`src/rtl/burst_pkg.sv`:
```
// Shared definitions for the BRAM burst reader that refills the instruction cache.
// Holds the FSM encoding, the default burst length and the byte/word address shift.
package burst_pkg;

    typedef enum logic [1:0] {
        IDLE  = 2'd0,
        ISSUE = 2'd1,
        DRAIN = 2'd2
    } state_t;

    // Matches the instruction cache's CPU refill burst length.
    localparam int DEFAULT_BURST_LEN = 8;

    localparam int BYTE_SHIFT = 2;

endpackage

```
`src/rtl/rd_lat_pipe.sv`:
```
// Valid-tracking shift register that mirrors the BRAM read latency.
// The tail is high in the same cycle that the BRAM presents the data for an earlier read enable.
module rd_lat_pipe #(
    parameter int DEPTH = 1
) (
    input  logic clk,
    input  logic rst,
    input  logic en,
    output logic tail
);

    logic [DEPTH-1:0] stages;

    always_ff @(posedge clk) begin
        if (!rst) begin
            stages <= '0;
        end else begin
            stages[0] <= en;
            for (int i = 1; i < DEPTH; i++) begin
                stages[i] <= stages[i-1];
            end
        end
    end

    assign tail = stages[DEPTH-1];

endmodule

```
`src/rtl/bram_burst_reader.sv`:
```
// Reads BURST_LEN consecutive BRAM words on an arbiter request and streams them to the
// instruction cache as a contiguous valid-qualified burst; the cache cannot stall the stream.
module bram_burst_reader
    import burst_pkg::*;
#(
    parameter int BURST_LEN = DEFAULT_BURST_LEN,
    parameter int ADDR_W    = 12,
    parameter int RD_LAT    = 1
) (
    input  logic              clk,
    input  logic              rst,
    input  logic              req_valid,
    input  logic [31:0]       req_addr,
    output logic              req_ready,
    output logic              bram_en,
    output logic [ADDR_W-1:0] bram_addr,
    input  logic [31:0]       bram_rdata,
    output logic [31:0]       data_out,
    output logic              data_valid,
    output logic              busy,
    output logic              done
);

    localparam int CNT_W = $clog2(BURST_LEN);
    localparam logic [CNT_W-1:0] LAST_CNT = CNT_W'(BURST_LEN - 1);

    if (BURST_LEN < 2 || BURST_LEN > 16 || (BURST_LEN & (BURST_LEN - 1)) != 0) begin : g_bad_burst_len
        $fatal(1, "bram_burst_reader: BURST_LEN must be a power of two in 2..16");
    end
    if (RD_LAT < 1 || RD_LAT > 4) begin : g_bad_rd_lat
        $fatal(1, "bram_burst_reader: RD_LAT must be in 1..4");
    end
    if (ADDR_W < 1 || ADDR_W > 29) begin : g_bad_addr_w
        $fatal(1, "bram_burst_reader: ADDR_W must be in 1..29");
    end

    state_t            state;
    state_t            next_state;
    logic [ADDR_W-1:0] start_addr;
    logic [CNT_W-1:0]  issue_cnt;
    logic [CNT_W-1:0]  out_cnt;
    logic              issue_last;
    logic              pipe_tail;
    logic              accept;
    logic              unused_addr_bits;

    assign unused_addr_bits = ^{req_addr[31:ADDR_W+BYTE_SHIFT], req_addr[BYTE_SHIFT-1:0]};

    assign issue_last = (issue_cnt == LAST_CNT);
    assign accept     = req_valid && req_ready;
    assign busy       = (state != IDLE);

    always_ff @(posedge clk) begin
        if (!rst) begin
            state <= IDLE;
        end else begin
            state <= next_state;
        end
    end

    always_comb begin
        next_state = state;
        req_ready  = 1'b0;
        bram_en    = 1'b0;
        bram_addr  = '0;
        case (state)
            IDLE: begin
                req_ready = 1'b1;
                if (req_valid) begin
                    next_state = ISSUE;
                end
            end
            ISSUE: begin
                bram_en   = 1'b1;
                bram_addr = start_addr + ADDR_W'(issue_cnt);
                if (issue_last) begin
                    next_state = DRAIN;
                end
            end
            DRAIN: begin
                // Leave only after the final word has gone out, so busy covers it.
                if (done) begin
                    next_state = IDLE;
                end
            end
            default: begin
                next_state = IDLE;
            end
        endcase
    end

    always_ff @(posedge clk) begin
        if (!rst) begin
            start_addr <= '0;
            issue_cnt  <= '0;
        end else begin
            if (accept) begin
                start_addr <= req_addr[ADDR_W+BYTE_SHIFT-1:BYTE_SHIFT];
            end
            if (state == ISSUE) begin
                issue_cnt <= issue_last ? '0 : issue_cnt + CNT_W'(1);
            end
        end
    end

    rd_lat_pipe #(
        .DEPTH(RD_LAT)
    ) u_rd_lat_pipe (
        .clk (clk),
        .rst (rst),
        .en  (bram_en),
        .tail(pipe_tail)
    );

    // Output register: data_out keeps its last word between bursts.
    always_ff @(posedge clk) begin
        if (!rst) begin
            data_out   <= '0;
            data_valid <= 1'b0;
            done       <= 1'b0;
            out_cnt    <= '0;
        end else begin
            data_valid <= pipe_tail;
            done       <= pipe_tail && (out_cnt == LAST_CNT);
            if (pipe_tail) begin
                data_out <= bram_rdata;
                out_cnt  <= (out_cnt == LAST_CNT) ? '0 : out_cnt + CNT_W'(1);
            end
        end
    end

    a_done_with_valid : assert property (@(posedge clk) disable iff (!rst) done |-> data_valid);
    a_en_only_busy    : assert property (@(posedge clk) disable iff (!rst) bram_en |-> busy);

endmodule

```
`config.mk`:
```
export PLATFORM = asap7
export DESIGN_NAME = bram_burst_reader
export DESIGN_NICKNAME = d
export VERILOG_FILES = /design/src/rtl/burst_pkg.sv /design/src/rtl/rd_lat_pipe.sv /design/src/rtl/bram_burst_reader.sv
export SDC_FILE = /design/constraint.sdc
export NUM_CORES = 1
export LEC_CHECK = 0
export BUFFER_PORTS_ARGS = -buffer_cell BUFx2_ASAP7_75t_R
export CELL_PAD_IN_SITES_DETAIL_PLACEMENT = 0
export CELL_PAD_IN_SITES_GLOBAL_PLACEMENT = 1
export CORE_MARGIN = 1.5
export CORE_UTILIZATION = 38
export CORNER = WC
export DETAILED_ROUTE_END_ITERATION = 12
export PLACE_DENSITY_LB_ADDON = 0.1
export SYNTH_ARGS = -nofsm -noshare
export SYNTH_HDL_FRONTEND = slang
export SYNTH_SLANG_ARGS = --single-unit
```
`constraint.sdc`:
```
# times in ps, capacitances in fF
create_clock -name clk -period 510 [get_ports clk]
set_input_delay 102 -clock clk [delete_from_list [all_inputs] [get_ports clk]]
set_output_delay 102 -clock clk [all_outputs]
set_load 1 [all_outputs]
```
`asap7_excerpts/config.mk`:
```
# Some lines of asap7/config.mk
# A value set with ?= is a default, which the design's own settings replace.
export DONT_USE_CELLS          = *x1p*_ASAP7* *xp*_ASAP7*
export DONT_USE_CELLS          += SDF* ICG*
export PLACE_DENSITY ?= 0.60
export MIN_ROUTING_LAYER       ?= M2
export MIN_CLK_ROUTING_LAYER   ?= M4
export MAX_ROUTING_LAYER       ?= M7
```
`asap7_excerpts/tech.lef`:
```
# Some lines of asap7/lef/asap7_tech_1x_201209.lef
LAYER M1
  TYPE ROUTING ;
  DIRECTION VERTICAL ;
  PITCH 0.036 ;
  WIDTH 0.018 ;
END M1
LAYER M2
  TYPE ROUTING ;
  DIRECTION HORIZONTAL ;
  WIDTH 0.018 ;
  PITCH 0.045 0.036 ;
END M2
LAYER M3
  TYPE ROUTING ;
  DIRECTION VERTICAL ;
  PITCH 0.036 ;
  WIDTH 0.018 ;
END M3
LAYER M4
  TYPE ROUTING ;
  DIRECTION HORIZONTAL ;
  PITCH 0.048 ;
  WIDTH 0.024 ;
END M4
LAYER M5
  TYPE ROUTING ;
  DIRECTION VERTICAL ;
  PITCH 0.048 ;
  WIDTH 0.024 ;
END M5
LAYER M6
  TYPE ROUTING ;
  DIRECTION HORIZONTAL ;
  PITCH 0.064 ;
  WIDTH 0.032 ;
END M6
LAYER M7
  TYPE ROUTING ;
  DIRECTION VERTICAL ;
  PITCH 0.064 ;
  WIDTH 0.032 ;
  TYPE ROUTING ;
  DIRECTION VERTICAL ;
END M7
# Some lines of asap7/lef/asap7sc7p5t_28_R_1x_220121a.lef
SITE asap7sc7p5t
  CLASS CORE ;
  SIZE 0.054 BY 0.270 ;
END asap7sc7p5t
```
`asap7_excerpts/setRC.tcl`:
```
# Some lines of asap7/setRC.tcl
# kohm/um and fF/um, for estimates until the routed wires are extracted.
set_layer_rc -layer M2 -resistance 4.62311E-02 -capacitance 1.84542E-01
set_layer_rc -layer M3 -resistance 3.63251E-02 -capacitance 1.53955E-01
set_layer_rc -layer M4 -resistance 2.03083E-02 -capacitance 1.89434E-01
set_layer_rc -layer M5 -resistance 1.93005E-02 -capacitance 1.71593E-01
set_layer_rc -layer M6 -resistance 1.18619E-02 -capacitance 1.76146E-01
set_layer_rc -layer M7 -resistance 1.25311E-02 -capacitance 1.47030E-01
set_wire_rc -signal -resistance 3.23151E-02 -capacitance 1.73323E-01
set_wire_rc -clock -resistance 5.13971E-02 -capacitance 1.44549E-01
```
`asap7_excerpts/cells.lib`:
```
/* Excerpt of the cell library that the flow read, with its values unchanged. Cells: for some kinds
   of gate, the type with the most total area after synthesis of the first run. It also covers part
   of the worst setup path after synthesis of the first run. Delay tables are given for some arcs of
   that path, cut to the rows and columns near its slews and loads. Of an arc's conditions, only
   those that set its delay on the path are kept. The other tables are samples, cut to their first
   index points. Units and nominal conditions, the same in each file, are given once. Other cells,
   attributes and tables are omitted. */
/* asap7/lib/NLDM/asap7sc7p5t_INVBUF_RVT_SS_nldm_220122.lib.gz */
library (asap7sc7p5t_INVBUF_RVT_SS_nldm_211120) {
  delay_model : table_lookup;
  capacitive_load_unit (1,ff);
  leakage_power_unit : "1pW";
  time_unit : "1ps";
  voltage_unit : "1V";
  nom_temperature : 100;
  nom_voltage : 0.63;
  operating_conditions (PVT_0P63V_100C) {
    process : 1;
    temperature : 100;
    voltage : 0.63;
  }
  lu_table_template (delay_template_7x7_x1) {
    variable_1 : input_net_transition;
    variable_2 : total_output_net_capacitance;
  }
  cell (BUFx2_ASAP7_75t_R) {
    area : 0.0729;
    leakage_power () {
      value : 1885.9;
    }
    pin (Y) {
      direction : output;
      function : "A";
    }
    pin (A) {
      direction : input;
      capacitance : 0.5065;
    }
  }
  cell (INVx1_ASAP7_75t_R) {
    area : 0.04374;
    pin (Y) {
      direction : output;
      function : "!A";
      timing () {
        related_pin : "A";
        timing_sense : negative_unate;
        timing_type : combinational;
        cell_rise (delay_template_7x7_x1) {
          index_1 ("20, 40, 80");
          index_2 ("1.44, 2.88");
          values ( \
            "20.0288, 29.3156", \
            "26.8262, 36.9058", \
            "36.0015, 49.924" \
          );
        }
      }
    }
    pin (A) {
      direction : input;
      capacitance : 0.578766;
    }
  }
}
/* asap7/lib/NLDM/asap7sc7p5t_OA_RVT_SS_nldm_211120.lib.gz */
library (asap7sc7p5t_OA_RVT_SS_nldm_211120) {
  power_lut_template (power_template_7x7_x1) {
    variable_1 : input_transition_time;
    variable_2 : total_output_net_capacitance;
  }
  cell (OA211x2_ASAP7_75t_R) {
    area : 0.11664;
    leakage_power () {
      value : 2244.72;
    }
    pin (Y) {
      direction : output;
      function : "(A1 * B * C) + (A2 * B * C)";
      internal_power () {
        related_pin : "C";
        when : "(!A1 * A2 * B)";
        rise_power (power_template_7x7_x1) {
          index_1 ("5, 10, 20");
          index_2 ("1.44, 2.88");
          values ( \
            "0.144204, 0.147983", \
            "0.143526, 0.147316", \
            "0.142332, 0.146423" \
          );
        }
      }
    }
    pin (A1) {
      direction : input;
      capacitance : 0.452518;
    }
    pin (A2) {
      direction : input;
      capacitance : 0.481403;
    }
    pin (B) {
      direction : input;
      capacitance : 0.364942;
    }
    pin (C) {
      direction : input;
      capacitance : 0.375156;
    }
  }
}
/* asap7/lib/NLDM/asap7sc7p5t_SEQ_RVT_SS_nldm_220123.lib */
library (asap7sc7p5t_SEQ_RVT_SS_nldm_220123) {
  lu_table_template (delay_template_7x7) {
    variable_1 : input_net_transition;
    variable_2 : total_output_net_capacitance;
  }
  power_lut_template (passive_power_template_7x1) {
    variable_1 : input_transition_time;
  }
  cell (DFFHQNx1_ASAP7_75t_R) {
    area : 0.2916;
    leakage_power () {
      value : 3148.24;
    }
    pin (QN) {
      direction : output;
      function : "IQN";
      timing () {
        related_pin : "CLK";
        timing_sense : non_unate;
        timing_type : rising_edge;
        cell_fall (delay_template_7x7) {
          index_1 ("5, 10");
          index_2 ("2.88, 5.76");
          values ( \
            "90.3294, 109.369", \
            "92.1511, 111.196" \
          );
        }
      }
    }
    pin (CLK) {
      direction : input;
      capacitance : 0.446638;
      internal_power () {
        when : "(!D * !QN)";
        fall_power (passive_power_template_7x1) {
          index_1 ("5, 10");
          values ( \
            "0.451302, 0.449199" \
          );
        }
      }
    }
    pin (D) {
      direction : input;
      capacitance : 0.524726;
    }
    ff (IQN,IQNN) {
      clocked_on : "CLK";
      next_state : "!D";
    }
  }
}
/* asap7/lib/NLDM/asap7sc7p5t_SIMPLE_RVT_SS_nldm_211120.lib.gz */
library (asap7sc7p5t_SIMPLE_RVT_SS_nldm_211120) {
  lu_table_template (delay_template_7x7_x1) {
    variable_1 : input_net_transition;
    variable_2 : total_output_net_capacitance;
  }
  cell (AND2x4_ASAP7_75t_R) {
    area : 0.1458;
    pin (Y) {
      direction : output;
      function : "(A * B)";
      timing () {
        related_pin : "B";
        timing_sense : positive_unate;
        timing_type : combinational;
        cell_rise (delay_template_7x7_x1) {
          index_1 ("5, 10, 20, 40");
          index_2 ("2.88, 5.76, 11.52");
          values ( \
            "26.8267, 32.4582, 42.4142", \
            "28.371, 33.9928, 43.9533", \
            "31.7077, 37.3114, 47.2811", \
            "37.8685, 43.4613, 53.421" \
          );
        }
      }
    }
    pin (A) {
      direction : input;
      capacitance : 0.952813;
    }
    pin (B) {
      direction : input;
      capacitance : 0.914873;
    }
  }
  cell (FAx1_ASAP7_75t_R) {
    area : 0.20412;
    pin (CON) {
      direction : output;
      function : "(!A * !B) + (!A * !CI) + (!B * !CI)";
      timing () {
        related_pin : "B";
        timing_sense : negative_unate;
        timing_type : combinational;
        when : "(A * !CI)";
        cell_fall (delay_template_7x7_x1) {
          index_1 ("40, 80");
          index_2 ("0.72, 1.44, 2.88, 5.76");
          values ( \
            "33.8558, 40.5601, 53.4669, 78.4952", \
            "44.6751, 53.2477, 67.4254, 92.7212" \
          );
        }
      }
    }
    pin (SN) {
      direction : output;
      function : "(A * B * !CI) + (A * !B * CI) + (!A * B * CI) + (!A * !B * !CI)";
    }
    pin (A) {
      direction : input;
      capacitance : 1.68142;
    }
    pin (B) {
      direction : input;
      capacitance : 1.83977;
    }
    pin (CI) {
      direction : input;
      capacitance : 1.3961;
    }
  }
  cell (OR4x1_ASAP7_75t_R) {
    area : 0.10206;
    pin (Y) {
      direction : output;
      function : "(A) + (B) + (C) + (D)";
      timing () {
        related_pin : "D";
        timing_sense : positive_unate;
        timing_type : combinational;
        cell_fall (delay_template_7x7_x1) {
          index_1 ("5, 10, 20");
          index_2 ("0.72, 1.44, 2.88");
          values ( \
            "56.8821, 63.1783, 73.3117", \
            "57.9101, 64.2198, 74.318", \
            "59.705, 66.0229, 76.118" \
          );
        }
      }
    }
    pin (A) {
      direction : input;
      capacitance : 0.553988;
    }
    pin (B) {
      direction : input;
      capacitance : 0.50988;
    }
    pin (C) {
      direction : input;
      capacitance : 0.505853;
    }
    pin (D) {
      direction : input;
      capacitance : 0.524946;
    }
  }
}
```
==> Word level (Yosys, flattened, before mapping) <==
Cells that the tools add are included.
{ "word_totals": {"out_inout_bits": 49, "regBits": 55} }
{ "classes": {"addsub": 3, "eq_ne": 7, "n_reduce_logical": 5, "muxes": 9} }
{ "op_table": {"columns": ["cell", "count"], "rows": [
  ["adder 12 x 3 -> 12 bit", 1],
  ["two-way mux 12 bit", 1],
  ["adder 3 x 1 -> 3 bit (second input constant)", 2],
  ["equality test 3 bit (second input constant)", 2],
  ["two-way mux 2 bit", 3],
  ["two-way mux 3 bit", 2],
  ["!= test 2 bit (second input constant)", 3],
  ["case mux 2 bit (3 select lines)", 1],
  ["AND reduction 3 bit", 1],
  ["equality test 2 x 1 -> 1 bit (second input constant)", 1],
  ["equality test 2 bit (second input constant)", 1],
  ["logical AND 1 bit", 2],
  ["zero test 2 bit", 1],
  ["two-way mux 1 bit", 2],
  ["nonzero test 2 bit", 1]
]} }

==> Logic depth before layout (Yosys ltp) <==
Gate-level depths: netlist of the first run.
{ "depth": {"ltp_word": 3, "depth_mapped": 7, "depth_no_buf": 6} }

==> Hierarchy <==
Synthesis of the first run repeated with hierarchy kept, for this count alone.
{ "unflattened": {"hier_cells": 323, "area_unflattened_um2": 39.570} }
{ "by_module_without_submodules": {"columns": ["module", "cells_each", "n_inst", "area_each_um2"], "rows": [
  ["bram_burst_reader", 320, 1, 39.089],
  ["rd_lat_pipe", 3, 1, 0.481]
]} }

==> Worst setup path after synthesis of the first run <==
OpenSTA, ideal clock, no wires.
{ "synth_path": {"path_type": "register to output", "from": "register issue_cnt[1]", "to": "output bram_addr[10]", "slack_ps": 44.4, "stages_incl_launch_ff": 7, "t_arrival_ps": 363.6, "path_cell_list": "DFFHQNx1 -> INVx1 -> FAx1 -> MAJx2 -> OR4x1 -> XOR2x2 -> AND2x4"} }
{ "synth_via": {"elab_chain_len": 2} }
{ "synth_lines": {"columns": ["element", "line_no", "text"], "rows": [
  ["start: declaration", "bram_burst_reader.sv:40", "logic [CNT_W-1:0] issue_cnt;"],
  ["start signal: assignment", "bram_burst_reader.sv:101", "issue_cnt <= issue_last ? '0 : issue_cnt + CNT_W'(1);"],
  ["adder 12 x 3 -> 12 bit", "bram_burst_reader.sv:75", "bram_addr = start_addr + ADDR_W'(issue_cnt);"],
  ["two-way mux 12 bit", "bram_burst_reader.sv:66", "case (state)"],
  ["end: declaration", "bram_burst_reader.sv:16", "output logic [ADDR_W-1:0] bram_addr,"]
]} }
Every way passes these cells.

==> Worst setup path in the final report of the first run <==
{ "layout_path": {"from": "register start_addr[0]", "to": "output bram_addr[10]"} }
{ "layout_via": {"elab_chain_len": 2} }
{ "layout_lines": {"columns": ["element", "line_no", "text"], "rows": [
  ["start: declaration", "bram_burst_reader.sv:39", "logic [ADDR_W-1:0] start_addr;"],
  ["start signal: assignment", "bram_burst_reader.sv:98", "start_addr <= req_addr[ADDR_W+BYTE_SHIFT-1:BYTE_SHIFT];"],
  ["adder 12 x 3 -> 12 bit", "bram_burst_reader.sv:75", null],
  ["two-way mux 12 bit", "bram_burst_reader.sv:66", null]
]} }
Every way passes these cells.

==> Use of the excerpt's cells after synthesis of the first run <==
{ "synth_cell_usage": {"columns": ["cell_type", "count", "total_area_um2"], "rows": [
  ["DFFHQNx1", 55, 16.038],
  ["OA211x2", 49, 5.715],
  ["BUFx2", 58, 4.228],
  ["INVx1", 44, 1.925],
  ["OR4x1", 4, 0.408],
  ["AND2x4", 2, 0.292],
  ["FAx1", 1, 0.204],
  ["types not in the excerpt (19)", 110, 10.877],
  ["all cells", 323, 39.687]
]} }

==> Worst setup path after synthesis of the first run, arc by arc <==
OpenSTA, ideal clock, no wires.
{ "synth_launch": {"path_type": "register to output", "launch_clock_arrival_ps": 0.0} }
{ "synth_arcs": {"columns": ["cell_type", "arc", "edges", "in_slew_ps", "load_cap_fF", "cell_delay_ps", "t_out_ps"], "rows": [
  ["DFFHQNx1", "CLK -> QN", "rise -> fall", 0.0, 3.59, 93.2, 93.2],
  ["INVx1", "A -> Y", "fall -> rise", 61.5, 1.84, 35.1, 128.3],
  ["FAx1", "B -> CON", "rise -> fall", 42.5, 1.77, 44.4, 172.7],
  ["MAJx2", "C -> Y", "fall -> fall", 55.1, 0.52, 50.7, 223.4],
  ["OR4x1", "D -> Y", "fall -> fall", 15.8, 0.89, 60.5, 283.9],
  ["XOR2x2", "B -> Y", "fall -> rise", 25.0, 0.91, 52.8, 336.7],
  ["AND2x4", "B -> Y", "rise -> rise", 16.7, 1.00, 27.0, 363.6]
]} }
{ "synth_capture": {"t_arrival_ps": 363.6, "t_required_ps": 408.0, "slack_ps": 44.4} }

==> summary.md, run 1 <==
| Metric | Value |
|---|---|
| Status | `complete, but fails checks` |
| Failing checks | `negative setup slack` |
| Final Max Slew Viols | `0` |
| Global route overflow | `0` |
| CTS root buf | `BUFx2` |
| Worst setup SP type | `register` |
| Sw Ratio | `24.50%` |
| CTS tree | `built` |
| First-pass GRT wire length | `1314 um` |
| Crit share post-route | `114.9%` |
| Area Growth Syn to Fin | `17.71%` |
| Clock latency at the later pin of the worst-skew pair | `89 ps` |
| Wire length per cell | `1.807 um` |
| # diodes | `0` |
| CTS Buf Count | `5` |
| GP Congestion | `0.5083` |
| DP Worst Slack | `17.96 ps` |
| Share of the yosys chip area belonging to registers | `40.41%` |
| Die Y | `13.22 um` |
| Syn avg cell area | `0.1229 sq um` |
| Unrepaired setup endpoints after global routing | `true` |
| Simple-gate portion of the synthesized area | `19.25%` |
| Synth unique cells | `26` |
| Via count | `2,726` |
| Synth warn | `1` |
| Post-synthesis register bit count | `55` |
| Post-route ant nets | `0` |
| M2 wire length | `360 um` |
| Initial DRC Count | `69` |
| Post-Syn Instances | `roughly 320` |
| Core area | `102.0 sq um` |
| Final worst slack | `-75.77 ps` |
| Kind of end point of the critical path | `primary output` |
| Total track usage | `5.686%` |
| Clock skew | `9.687 ps` |
| # IOs | `116` |
| Fmax | `1.707 GHz` |
| Logic gate share of total power | `19.9%` |
| Adder-Cell Fraction of Synth Area | `0.8450%` |
| Worst min path class | `in2reg` |
| Clk sinks | `55` |
| XOR/XNOR Fraction of Synth Area | `3.233%` |
| Largest net degree at the start of global routing | `36` |
| CTS max path bufs | `2` |
| Die area | `~170 sq um` |
| Clock power frac | `just under 30%` |
| P_int | `around 0.00017 W` |
| Ratio of cells with drive above 1 in the final layout | `62.30%` |
| Total power | `0.0002199 W` |
| Port-buffer cells | `95` |
| Die W | `13.22 um` |
| Minimum clock period | `585.8 ps` |
| Crit-path max FO | `3` |
| Complex-gate fraction of the synthesized area | `18.26%` |
| First drt pass iteration count | `2` |
| Final hold violation count | `0` |
| Slew headroom | `between 40% and 50%` |
| Syn_nets | `391` |
| Post-DP HPWL | `583.5 um` |
| Crit path required time | `408 ps` |
| Vias in the first global route | `2,711` |
| Power Density | `4706 mW/mm^2` |
| Max-Cap Viols | `0` |
| FP Rows | `37` |
| Critical path class | `reg2out` |
| Post-layout util | `45.82%` |
| LEAKAGE | `623.8 nW` |
| H-tree Lvls | `2` |
| M4 WL | `58 um` |
| M3 WL | `345 um` |
| Post-layout nets | `449` |
| Final WL | `between 800 and 900 um` |
| Net Sw Power | `around 0.000054 W` |
| Reg power frac | `between 50 and 60%` |
| Crit path arrival time | `484 ps` |
| Final setup viols | `10` |
| DRC Markers | `0` |
| Largest family of logic cells by synthesized area | `simple AND/OR/NAND/NOR gates` |
| Synth Cell Area | `39.69 sq um` |
| Clock transition at path regs | `75 ps` |
| DR vias/cell | `5.978` |
| Max VDD drop | `1.897 mV` |
| Actual slew at the worst max-slew pin | `167.8 ps` |
| Initial Util | `38.92%` |
-- cell usage after synthesis (all sizes together) --
cell     n  area, sq um
OA21     1       0.1021
OR5      1       0.1312
OAI21    9        1.050
AND3     8       0.7144
NOR2     3       0.2624
OR3      9       0.7873
OR2     36        3.149
AND2    10       0.9914
XOR2     6       0.9623
XNOR2    2       0.3208
AOI21    1       0.1166
MAJ      1       0.1312
AO21     1      0.08748
OA222    1       0.1750
BUF     68        5.220
FA       1       0.2041
OR4      4       0.4082
NAND2   13        1.196
OA211   49        5.715
DFFHQN  55        16.04
INV     44        1.925
-- per-stage QoR --
step	instance area, sq um	cells	setup TNS [ps]	hold WS (ps)
5_1_grt	46.71	456	-760.2	41.57
6_report	46.71	456	-564.1	49.65
3_5_place_dp	44.61	438	0	94.03
3_3_place_gp	44.61	438	0	94.16
2_1_floorplan	39.69	323	0	90.10
4_1_cts	46.66	456	-597.3	46.83
-- power groups by stage --
stage | Combinational [W] | Clock [W] | Sequential (W)
floorplan | 0.0000340 | 0 | 0.000117
global route | 0.0000466 | 0.0000669 | 0.000113
global placement | 0.0000421 | 0 | 0.000117
finish | 0.0000438 | 0.0000634 | 0.000113
CTS | 0.0000443 | 0.0000643 | 0.000113
detailed placement | 0.0000421 | 0 | 0.000117
-- worst paths after layout --
| kind | slack, ps | startpoint | end | cells past startpoint |
|---|---|---|---|---|
| max | -76 | start_addr[0] | bram_addr[10] | 7 |
| min | 50 | req_addr[7] | start_addr[5] | 2 |
| max reg2reg | 155 | state[1] | start_addr[4] | 4 |
| min reg2reg | 92 | out_cnt[2] | done | 2 |
-- logic make-up after synthesis --
kind of cell	after synthesis
buffers and inverters	112
AND/OR/NAND/NOR	84
AO/OA/AOI/OAI	62
flip-flops	55
XOR/XNOR	8
adder cells (fa/ha/maj)	2
-- state kept, by name (all words and copies together), names as in the netlist --
register / flops
issue_cnt: 3
state: 2
out_cnt: 3
u_rd_lat_pipe.tail: 1
data_out: 32
done: 1
data_valid: 1
start_addr: 12
-- area by class of cell --
| type | count | area, sq um |
|---|---|---|
| Fill cell | 558 | 55.24 |
| Timing Repair Buffer | 118 | 8.865 |
| Tap cell | 74 | 2.158 |
| Clock buffer | 8 | 1.079 |
| Multi-Input combinational cell | 157 | 16.61 |
| Inverter | 44 | 1.954 |
| Sequential cell | 55 | 16.05 |
-- critical path: stages (launching register included) --
cell	delay, ps
DFFHQNx1	108
NOR2x1	33
FAx1	41
MAJx2	51
OR4x1	61
XOR2x2	53
AND2x4	28
BUFx6f	21
-- routing by layer --
| metal | vias up | share of wire (%) | GRT usage [%] |
|---|---|---|---|
| M1 | 1115 | - | - |
| M2 | 1419 | 44 | 13.17 |
| M3 | 133 | 42 | 10.03 |
| M4 | 59 | 7.0 | 2.218 |
| M5 | 0 | 7.2 | 2.647 |
| M6 | 0 | 0 | 0 |
| M7 | - | 0 | 0 |
-- placed cells by master (no fill, tap or decap), drive strengths merged --
| cell type | synthesis | routed |
|---|---|---|
| BUF | 68 | 126 |
| AO21 | 1 | 1 |
| INV | 44 | 44 |
| OR4 | 4 | 4 |
| OAI21 | 9 | 9 |
| NOR2 | 3 | 3 |
| OA211 | 49 | 49 |
| DFFHQN | 55 | 55 |
| XOR2 | 6 | 6 |
| OR5 | 1 | 1 |
| OA21 | 1 | 1 |
| XNOR2 | 2 | 2 |
| OA222 | 1 | 1 |
| AND3 | 8 | 8 |
| FA | 1 | 1 |
| MAJ | 1 | 1 |
| OR2 | 36 | 36 |
| AOI21 | 1 | 1 |
| NAND2 | 13 | 13 |
| AND2 | 10 | 10 |
| OR3 | 9 | 10 |
-- timing repair --
item,in CTS,in global routing
setup buffers,9,0
gates resized for setup,9,4
hold buffers,0,0
cloned,1,0
endpoints found under the setup margin,11,11
pin swaps,9,7
No activity file was read; power rests on OpenSTA's default activity.
==> run 2, diff against run 1 <==
--- a/config.mk
+++ b/config.mk
@@ -13,6 +13,9 @@
 export CORNER = WC
 export DETAILED_ROUTE_END_ITERATION = 12
 export PLACE_DENSITY_LB_ADDON = 0.1
+export REMOVE_ABC_BUFFERS = 1
 export SYNTH_ARGS = -nofsm -noshare
 export SYNTH_HDL_FRONTEND = slang
+export SYNTH_HIERARCHICAL = 1
+export SYNTH_MINIMUM_KEEP_SIZE = 0
 export SYNTH_SLANG_ARGS = --single-unit
==> run 2 against run 1 <==
The run still ends with negative setup slack unresolved. Final cell count down 0.88%. Wire length down 8.3%. Final area down 1.1%. Worst hold slack worse by 9.9 ps. Power down 6.4%. Largest cell class unchanged. Critical endpoint unchanged. Non-clock buffer count down 5.
==> summary.md, run 2 <==
| Metric | Value |
|---|---|
| CTS tree | `built` |
| Unrepaired setup endpoints after global routing | `true` |
| Final setup viols | `10 (unchanged)` |
| Post-synth top area cell | `DFFHQNx1` |
| Family with the most delay on the worst path | `simple AND/OR/NAND/NOR gates` |
| Status | `complete, but fails checks` |
| Clock transition at path regs | `87 ps (+12 ps)` |
| Largest Register | `data_out` |
| DRC Markers | `0 (unchanged)` |
| Critical R2R Launch | `u_rd_lat_pipe/tail` |
| Synth unique cells | `25 (-3.8%)` |
| Hold_sp | `bram_rdata[16]` |
| Post-Syn Instances | `323 (unchanged)` |
| DP Worst Slack | `24.03 ps (+6.067 ps)` |
| Synth Flop Type | `DFFHQNx1` |
| Die area | `174.3 sq um (-0.23%)` |
| Top Registers | `data_out (32), start_addr (12)` |
| Worst hold stages | `2 (unchanged)` |
| Crit path required time | `408 ps (about the same)` |
| Crit share post-route | `113.3% (-1.6 points)` |
| CP Cell Sequence | `NOR2x1, FAx1, MAJx2, OR4x1, XOR2x2, AND2x4, BUFx6f` |
| Clock skew | `11.90 ps (+2.210 ps)` |
| Vias in the first global route | `2,523 (-6.9%)` |
| Max VDD drop | `1.412 mV (-26%)` |
| Post-layout nets | `445 (-0.89%)` |
| Ratio of cells with drive above 1 in the final layout | `53.17% (-9.1 points)` |
| Final hold violation count | `0 (unchanged)` |
| Port-buffer cells | `95 (unchanged)` |
| Area Growth Syn to Fin | `16.80%` |
| Final WL | `756 um (-8.3%)` |
| Die W | `13.20 um (-0.11%)` |
| Total track usage | `5.321% (-0.36 points)` |
| Final worst slack | `-67.75 ps (+8.021 ps)` |
| Reg2reg path depth | `5 (+1)` |
| Die Y | `13.20 um (-0.11%)` |
| Core area | `101.4 sq um (-0.53%)` |
| Minimum clock period | `577.7 ps (-8.021 ps)` |
| Worst min path class | `in2reg` |
| Post-synthesis register bit count | `55 (unchanged)` |
| FP Rows | `37 (unchanged)` |
| # diodes | `0 (unchanged)` |
| Post-layout util | `45.57% (-0.25 points)` |
| Wire length per cell | `1.673 um (-7.4%)` |
| Synth warn | `33 (+32)` |
| Power Density | `4452 mW/mm^2 (-5.4%)` |
| Final setup TNS | `-479.6 ps (+84.55 ps)` |
| Critical path class | `reg2out` |
| CP bufs+invs | `1 (unchanged)` |
| First-pass GRT wire length | `1209 um (-8.0%)` |
| LEAKAGE | `599.1 nW (-3.9%)` |
| Worst Hold Path EP | `data_out[16]` |
| Post-route ant nets | `0 (unchanged)` |
| Share of the synthesized area in the top cell type | `40.53% (+0.12 points)` |
| Min Hold Slack | `39.70 ps (-9.949 ps)` |
| CTS Hold Buffers Added | `0 (unchanged)` |
| Fmax | `1.731 GHz (+1.4%)` |
| Kind of end point of the critical path | `primary output` |
| Synth Cell Area | `39.57 sq um (-0.29%)` |
| Clk sinks | `55 (unchanged)` |
| H-tree Lvls | `2 (unchanged)` |
| GP Congestion | `0.5028 (-1.1%)` |
| Max FFs per register | `32 (unchanged)` |
| DR vias/cell | `5.761 (-3.6%)` |
| Max-Cap Viols | `0 (unchanged)` |
| Initial DRC Count | `54 (-22%)` |
| Total power | `0.0002058 W (-6.4%)` |
| Count leader, synth | `BUFx2` |
| CTS root buf | `BUFx2` |
| Largest net degree at the start of global routing | `56 (+56%)` |
| Global route overflow | `0 (unchanged)` |
| Post-synth top cells | `BUFx2 (58), DFFHQNx1 (55), OA211x2 (49)` |
| CTS max path bufs | `2 (unchanged)` |
| Critical Path Max Stage Delay | `108 ps (about the same)` |
| Commonest cells after routing, fill and taps aside | `BUFx2 (105), DFFHQNx1 (55), OA211x2 (49), NAND2x1 (45), INVx1 (42)` |
| Most common cell after layout, fill and taps aside | `BUFx2` |
| Clock latency at the later pin of the worst-skew pair | `94 ps (+6 ps)` |
| # IOs | `116 (unchanged)` |
| Ranking of synthesized cells by area | `DFFHQNx1 (41%), OA211x2 (14%), BUFx2 (11%)` |
| Final Max Slew Viols | `0 (unchanged)` |
| Syn avg cell area | `0.1225 sq um (-0.29%)` |
| Post-DP HPWL | `559.7 um (-4.1%)` |
| Critical Path Slowest Stage Cell | `DFFHQNx1` |
| R2R Setup Slk | `134 ps (-21 ps)` |
| Actual slew at the worst max-slew pin | `254.5 ps (+86.72 ps)` |
| Slew headroom | `20.46% (-27 points)` |
| Crit-path max FO | `3 (unchanged)` |
| CTS Buf Count | `5 (unchanged)` |
| Failing checks | `negative setup slack` |
| Initial Util | `39.02% (+0.092 points)` |
| Crit path arrival time | `476 ps (-8 ps)` |
| Via count | `2,604 (-4.5%)` |
| FFs w/ async S/R, synth | `0% (unchanged)` |
| Worst setup SP type | `register` |
| First drt pass iteration count | `4 (+2)` |
| Share of the yosys chip area belonging to registers | `40.53% (+0.12 points)` |
| RR Endpoint | `data_out[6]` |
run 2: cell types whose count changed after synthesis:
cell / delta
AND3x1: +1
XOR2x2: -2
BUFx3: -1
XNOR2x2: +2
NAND2x1: +33
NAND2x2: -1
OR5x1: +1
INVx1: +1
AND2x2: +1
OR5x2: -1
OR3x1: -2
OR2x2: -32
run 2: repair_timing:
item | CTS | global route
pin swaps | 13 | 4
gates cloned | 1 | 0
gates resized for setup | 13 | 1
setup buffers | 6 | 0
endpoints found under the setup margin | 10 | 10
run 2: power by group:
group,switching (W),internal (W),leakage [nW]
registers,0.00000482,0.000109,148
clock network,0.0000353,0.0000135,10.6
logic,0.0000180,0.0000245,440
run 2: final cells by class:
type                       count  area [sq um]
clock buffer                   6        0.4811
clock inverter                 2        0.4374
fill                         588         55.20
inverter                      45         2.027
multi-input combinational    157         16.53
sequential                    55         16.04
tap                           74         2.158
timing repair buffer         113         8.544
run 2: worst reg2reg max path, stage delays in order, from the launching register on:
cell and delay [ps]:
DFFHQNx1 93, INVx1 36, INVx3 62, BUFx6f 74, NAND2x1 45, OA211x2 42
run 2: how the worst max path moves through the flow:
| stage | from | to | depth (start not counted) |
|---|---|---|---|
| 4_1_cts | issue_cnt[1] | bram_addr[10] | 7 |
| 6_report | start_addr[0] | bram_addr[10] | 7 |
| 5_1_grt | issue_cnt[1] | bram_addr[10] | 7 |
| 3_5_place_dp | issue_cnt[0] | bram_addr[10] | 7 |
| 2_1_floorplan | u_rd_lat_pipe/tail | out_cnt[2] | 5 |
| 3_3_place_gp | issue_cnt[0] | bram_addr[10] | 7 |
run 2: routing by layer:
metal / GRT usage [%] / vias to the layer above / routed length [um]
M6: 0 / 0 / 0
M3: 8.257 / 138 / 293
M5: 2.670 / 2 / 55
M4: 4.458 / 52 / 104
M2: 11.29 / 1306 / 303
M1: - / 1106 / -
M7: 0 / - / 0
run 2: cells by family after synthesis:
kind of cell / count (synthesis) / synth area share [%]
buffers and inverters: 112 / 17.94
AND/OR/NAND/NOR: 84 / 19.12
AO/OA/AOI/OAI: 62 / 18.31
flip-flops: 55 / 40.53
XOR/XNOR: 8 / 3.242
adder cells (fa/ha/maj): 2 / 0.8475
run 2: metrics by stage:
step | instance area, sq um | std cells
after floorplan | 34.44 | 256
after global placement | 44.51 | 437
after detailed placement | 44.51 | 437
after CTS | 46.20 | 452
after global routing | 46.22 | 452
final | 46.22 | 452
==> run 3, diff against run 2 <==
--- a/config.mk
+++ b/config.mk
@@ -13,6 +13,7 @@
 export CORNER = WC
 export DETAILED_ROUTE_END_ITERATION = 12
 export PLACE_DENSITY_LB_ADDON = 0.1
+export RECOVER_POWER = 100
 export REMOVE_ABC_BUFFERS = 1
 export SYNTH_ARGS = -nofsm -noshare
 export SYNTH_HDL_FRONTEND = slang
==> run 3 against run 2 <==
The run ends with max-slew violations, negative setup slack unresolved. Final cell count unchanged. First-iteration DRC count increased by 11%. Worst hold slack improved by 0.17 ps.
==> summary.md, run 3 (synthesis gave the netlist of run 2 again) <==
| Metric | Value |
|---|---|
| Worst setup SP type | `register` |
| Clock skew | `11.32 ps (-0.5743 ps)` |
| Crit path required time | `408 ps (about the same)` |
| Core area | `101.4 sq um (unchanged)` |
| Die W | `13.20 um (unchanged)` |
| Power Density | `4459 mW/mm^2 (+0.15%)` |
| Clk sinks | `55 (unchanged)` |
| DR vias/cell | `5.761 (unchanged)` |
| # diodes | `0 (unchanged)` |
| Clock transition at path regs | `87 ps (about the same)` |
| CTS root buf | `BUFx2` |
| # IOs | `116 (unchanged)` |
| First-pass GRT wire length | `1209 um (unchanged)` |
| Clock latency at the later pin of the worst-skew pair | `94 ps (about the same)` |
| Family with the most delay on the worst path | `simple AND/OR/NAND/NOR gates` |
| Max FFs per register | `32 (unchanged)` |
| Initial Util | `39.02% (unchanged)` |
| DRC Markers | `0 (unchanged)` |
| CTS Hold Buffers Added | `0 (unchanged)` |
| H-tree Lvls | `2 (unchanged)` |
| R2R Setup Slk | `-9 ps (-144 ps)` |
| Post-DP HPWL | `559.7 um (unchanged)` |
| Fillers | `589 (+0.17%)` |
| Crit-path max FO | `3 (unchanged)` |
| Total track usage | `5.321% (unchanged)` |
| Wire length per cell | `1.670 um (-0.13%)` |
| Worst min path class | `in2reg` |
| Hold_sp | `bram_rdata[16]` |
| Actual slew at the worst max-slew pin | `370.8 ps (+116.2 ps)` |
| Global route overflow | `0 (unchanged)` |
| Final Cell Area | `46.16 sq um (-0.13%)` |
| FP Rows | `37 (unchanged)` |
| Die area | `174.3 sq um (unchanged)` |
| Critical Path Slowest Stage Cell | `DFFHQNx1` |
| Commonest cells after routing, fill and taps aside | `BUFx2 (105), DFFHQNx1 (55), OA211x2 (49), NAND2x1 (45), INVx1 (43)` |
| Final setup TNS | `-532.7 ps (-53.12 ps)` |
| Status | `complete, but fails checks` |
| Minimum clock period | `577.8 ps (+0.02500 ps)` |
| Most common cell after layout, fill and taps aside | `BUFx2` |
| First drt pass iteration count | `4 (unchanged)` |
| Initial DRC Count | `60 (+11%)` |
| Placed standard-cell area | `44.51 sq um (unchanged)` |
| CP Cell Sequence | `NOR2x1, FAx1, MAJx2, OR4x1, XOR2x2, AND2x4, BUFx6f` |
| Final setup viols | `23 (+13)` |
| Final WL | `755 um (-0.13%)` |
| Area Growth Syn to Fin | `16.65%` |
| Final worst slack | `-67.77 ps (-0.02500 ps)` |
| Largest Register | `data_out` |
| Critical Path Max Stage Delay | `108 ps (about the same)` |
| Ratio of cells with drive above 1 in the final layout | `52.91% (-0.26 points)` |
| Max VDD drop | `1.410 mV (about the same)` |
| GP Congestion | `0.5028 (unchanged)` |
| Max-Cap Viols | `0 (unchanged)` |
| Vias in the first global route | `2,523 (unchanged)` |
| Kind of end point of the critical path | `primary output` |
| Slew headroom | `-15.86% (-36 points)` |
| Crit path arrival time | `476 ps (about the same)` |
| Port-buffer cells | `95 (unchanged)` |
| CTS tree | `built` |
| Post-layout util | `45.51% (-0.057 points)` |
| CTS Buf Count | `5 (unchanged)` |
| Top Registers | `data_out (32), start_addr (12)` |
| Final hold violation count | `0 (unchanged)` |
| LEAKAGE | `597.3 nW (-0.30%)` |
| Post-layout nets | `445 (unchanged)` |
| CP bufs+invs | `1 (unchanged)` |
| Largest net degree at the start of global routing | `56 (unchanged)` |
| Sequential cell area | `16.04 sq um (unchanged)` |
| Failing checks | `max-slew violations, negative setup slack` |
| Final Max Slew Viols | `31 (+31)` |
| Die Y | `13.20 um (unchanged)` |
| Multi-input logic area | `16.53 sq um (unchanged)` |
| Min Hold Slack | `39.87 ps (+0.1684 ps)` |
| Critical path class | `reg2out` |
| Post-route ant nets | `0 (unchanged)` |
| Via count | `2,604 (unchanged)` |
| Unrepaired setup endpoints after global routing | `true` |
| Worst Setup SP | `start_addr[0]` |
| Critical R2R Launch | `u_rd_lat_pipe/tail` |
| CTS max path bufs | `2 (unchanged)` |
| Fmax | `1.731 GHz (about the same)` |
| Crit share post-route | `113.3% (about the same)` |
## run 3: cell types whose count changed in the layout (fill, tap and decap cells not counted)
cell / delta
BUFx5: +1
BUFx6f: -1
INVx1: +1
INVx3: -1
## run 3: area by class of cell
cell class | instances | share of cell area, %
well taps | 74 | 4.675
inverters | 45 | 4.327
clock buffers | 6 | 1.042
clock inverters | 2 | 0.9476
repair buffers | 113 | 18.45
multi-input cells | 157 | 35.82
flip-flops and latches | 55 | 34.74
## run 3: metrics by stage
step / power, W / setup WS, ps / instances
6_report: 0.0002058 / -67.77 / 452
5_1_grt: 0.0002136 / -89.07 / 452
4_1_cts: 0.0002075 / -79.15 / 452
3_5_place_dp: 0.0001599 / 24.03 / 437
3_3_place_gp: 0.0001597 / 25.63 / 437
2_1_floorplan: 0.0001445 / -71.19 / 256
## run 3: power by group
part | leakage (nW) | total [W] | switching [W] | internal [W]
Clock | 10.6 | 0.0000488 | 0.0000352 | 0.0000135
Combinational | 439 | 0.0000431 | 0.0000179 | 0.0000248
Sequential | 148 | 0.000114 | 0.00000482 | 0.000109
Total | 597 | 0.000206 | 0.0000580 | 0.000147
## run 3: timing repair
item / in CTS / in global routing
cloned: 1 / 0
setup buffers: 6 / 0
gates resized for setup: 13 / 1
setup endpoints to repair: 10 / 10
pin swaps: 13 / 4
## run 3: path summary, 6_finish.rpt
kind | to | cells after the start
setup reg to reg | data_out[6] | 4
hold / removal | data_out[16] | 2
setup / recovery | bram_addr[10] | 7
hold reg to reg | done | 2
## run 3: layer usage
metal / global-route usage (%) / up-vias / part of all wire (%) / wire, um
M7: 0 / - / 0 / 0
M6: 0 / 0 / 0 / 0
M5: 2.670 / 2 / 7.3 / 55
M4: 4.458 / 52 / 14 / 103
M3: 8.257 / 136 / 39 / 294
M2: 11.29 / 1308 / 40 / 302
M1: - / 1106 / - / -
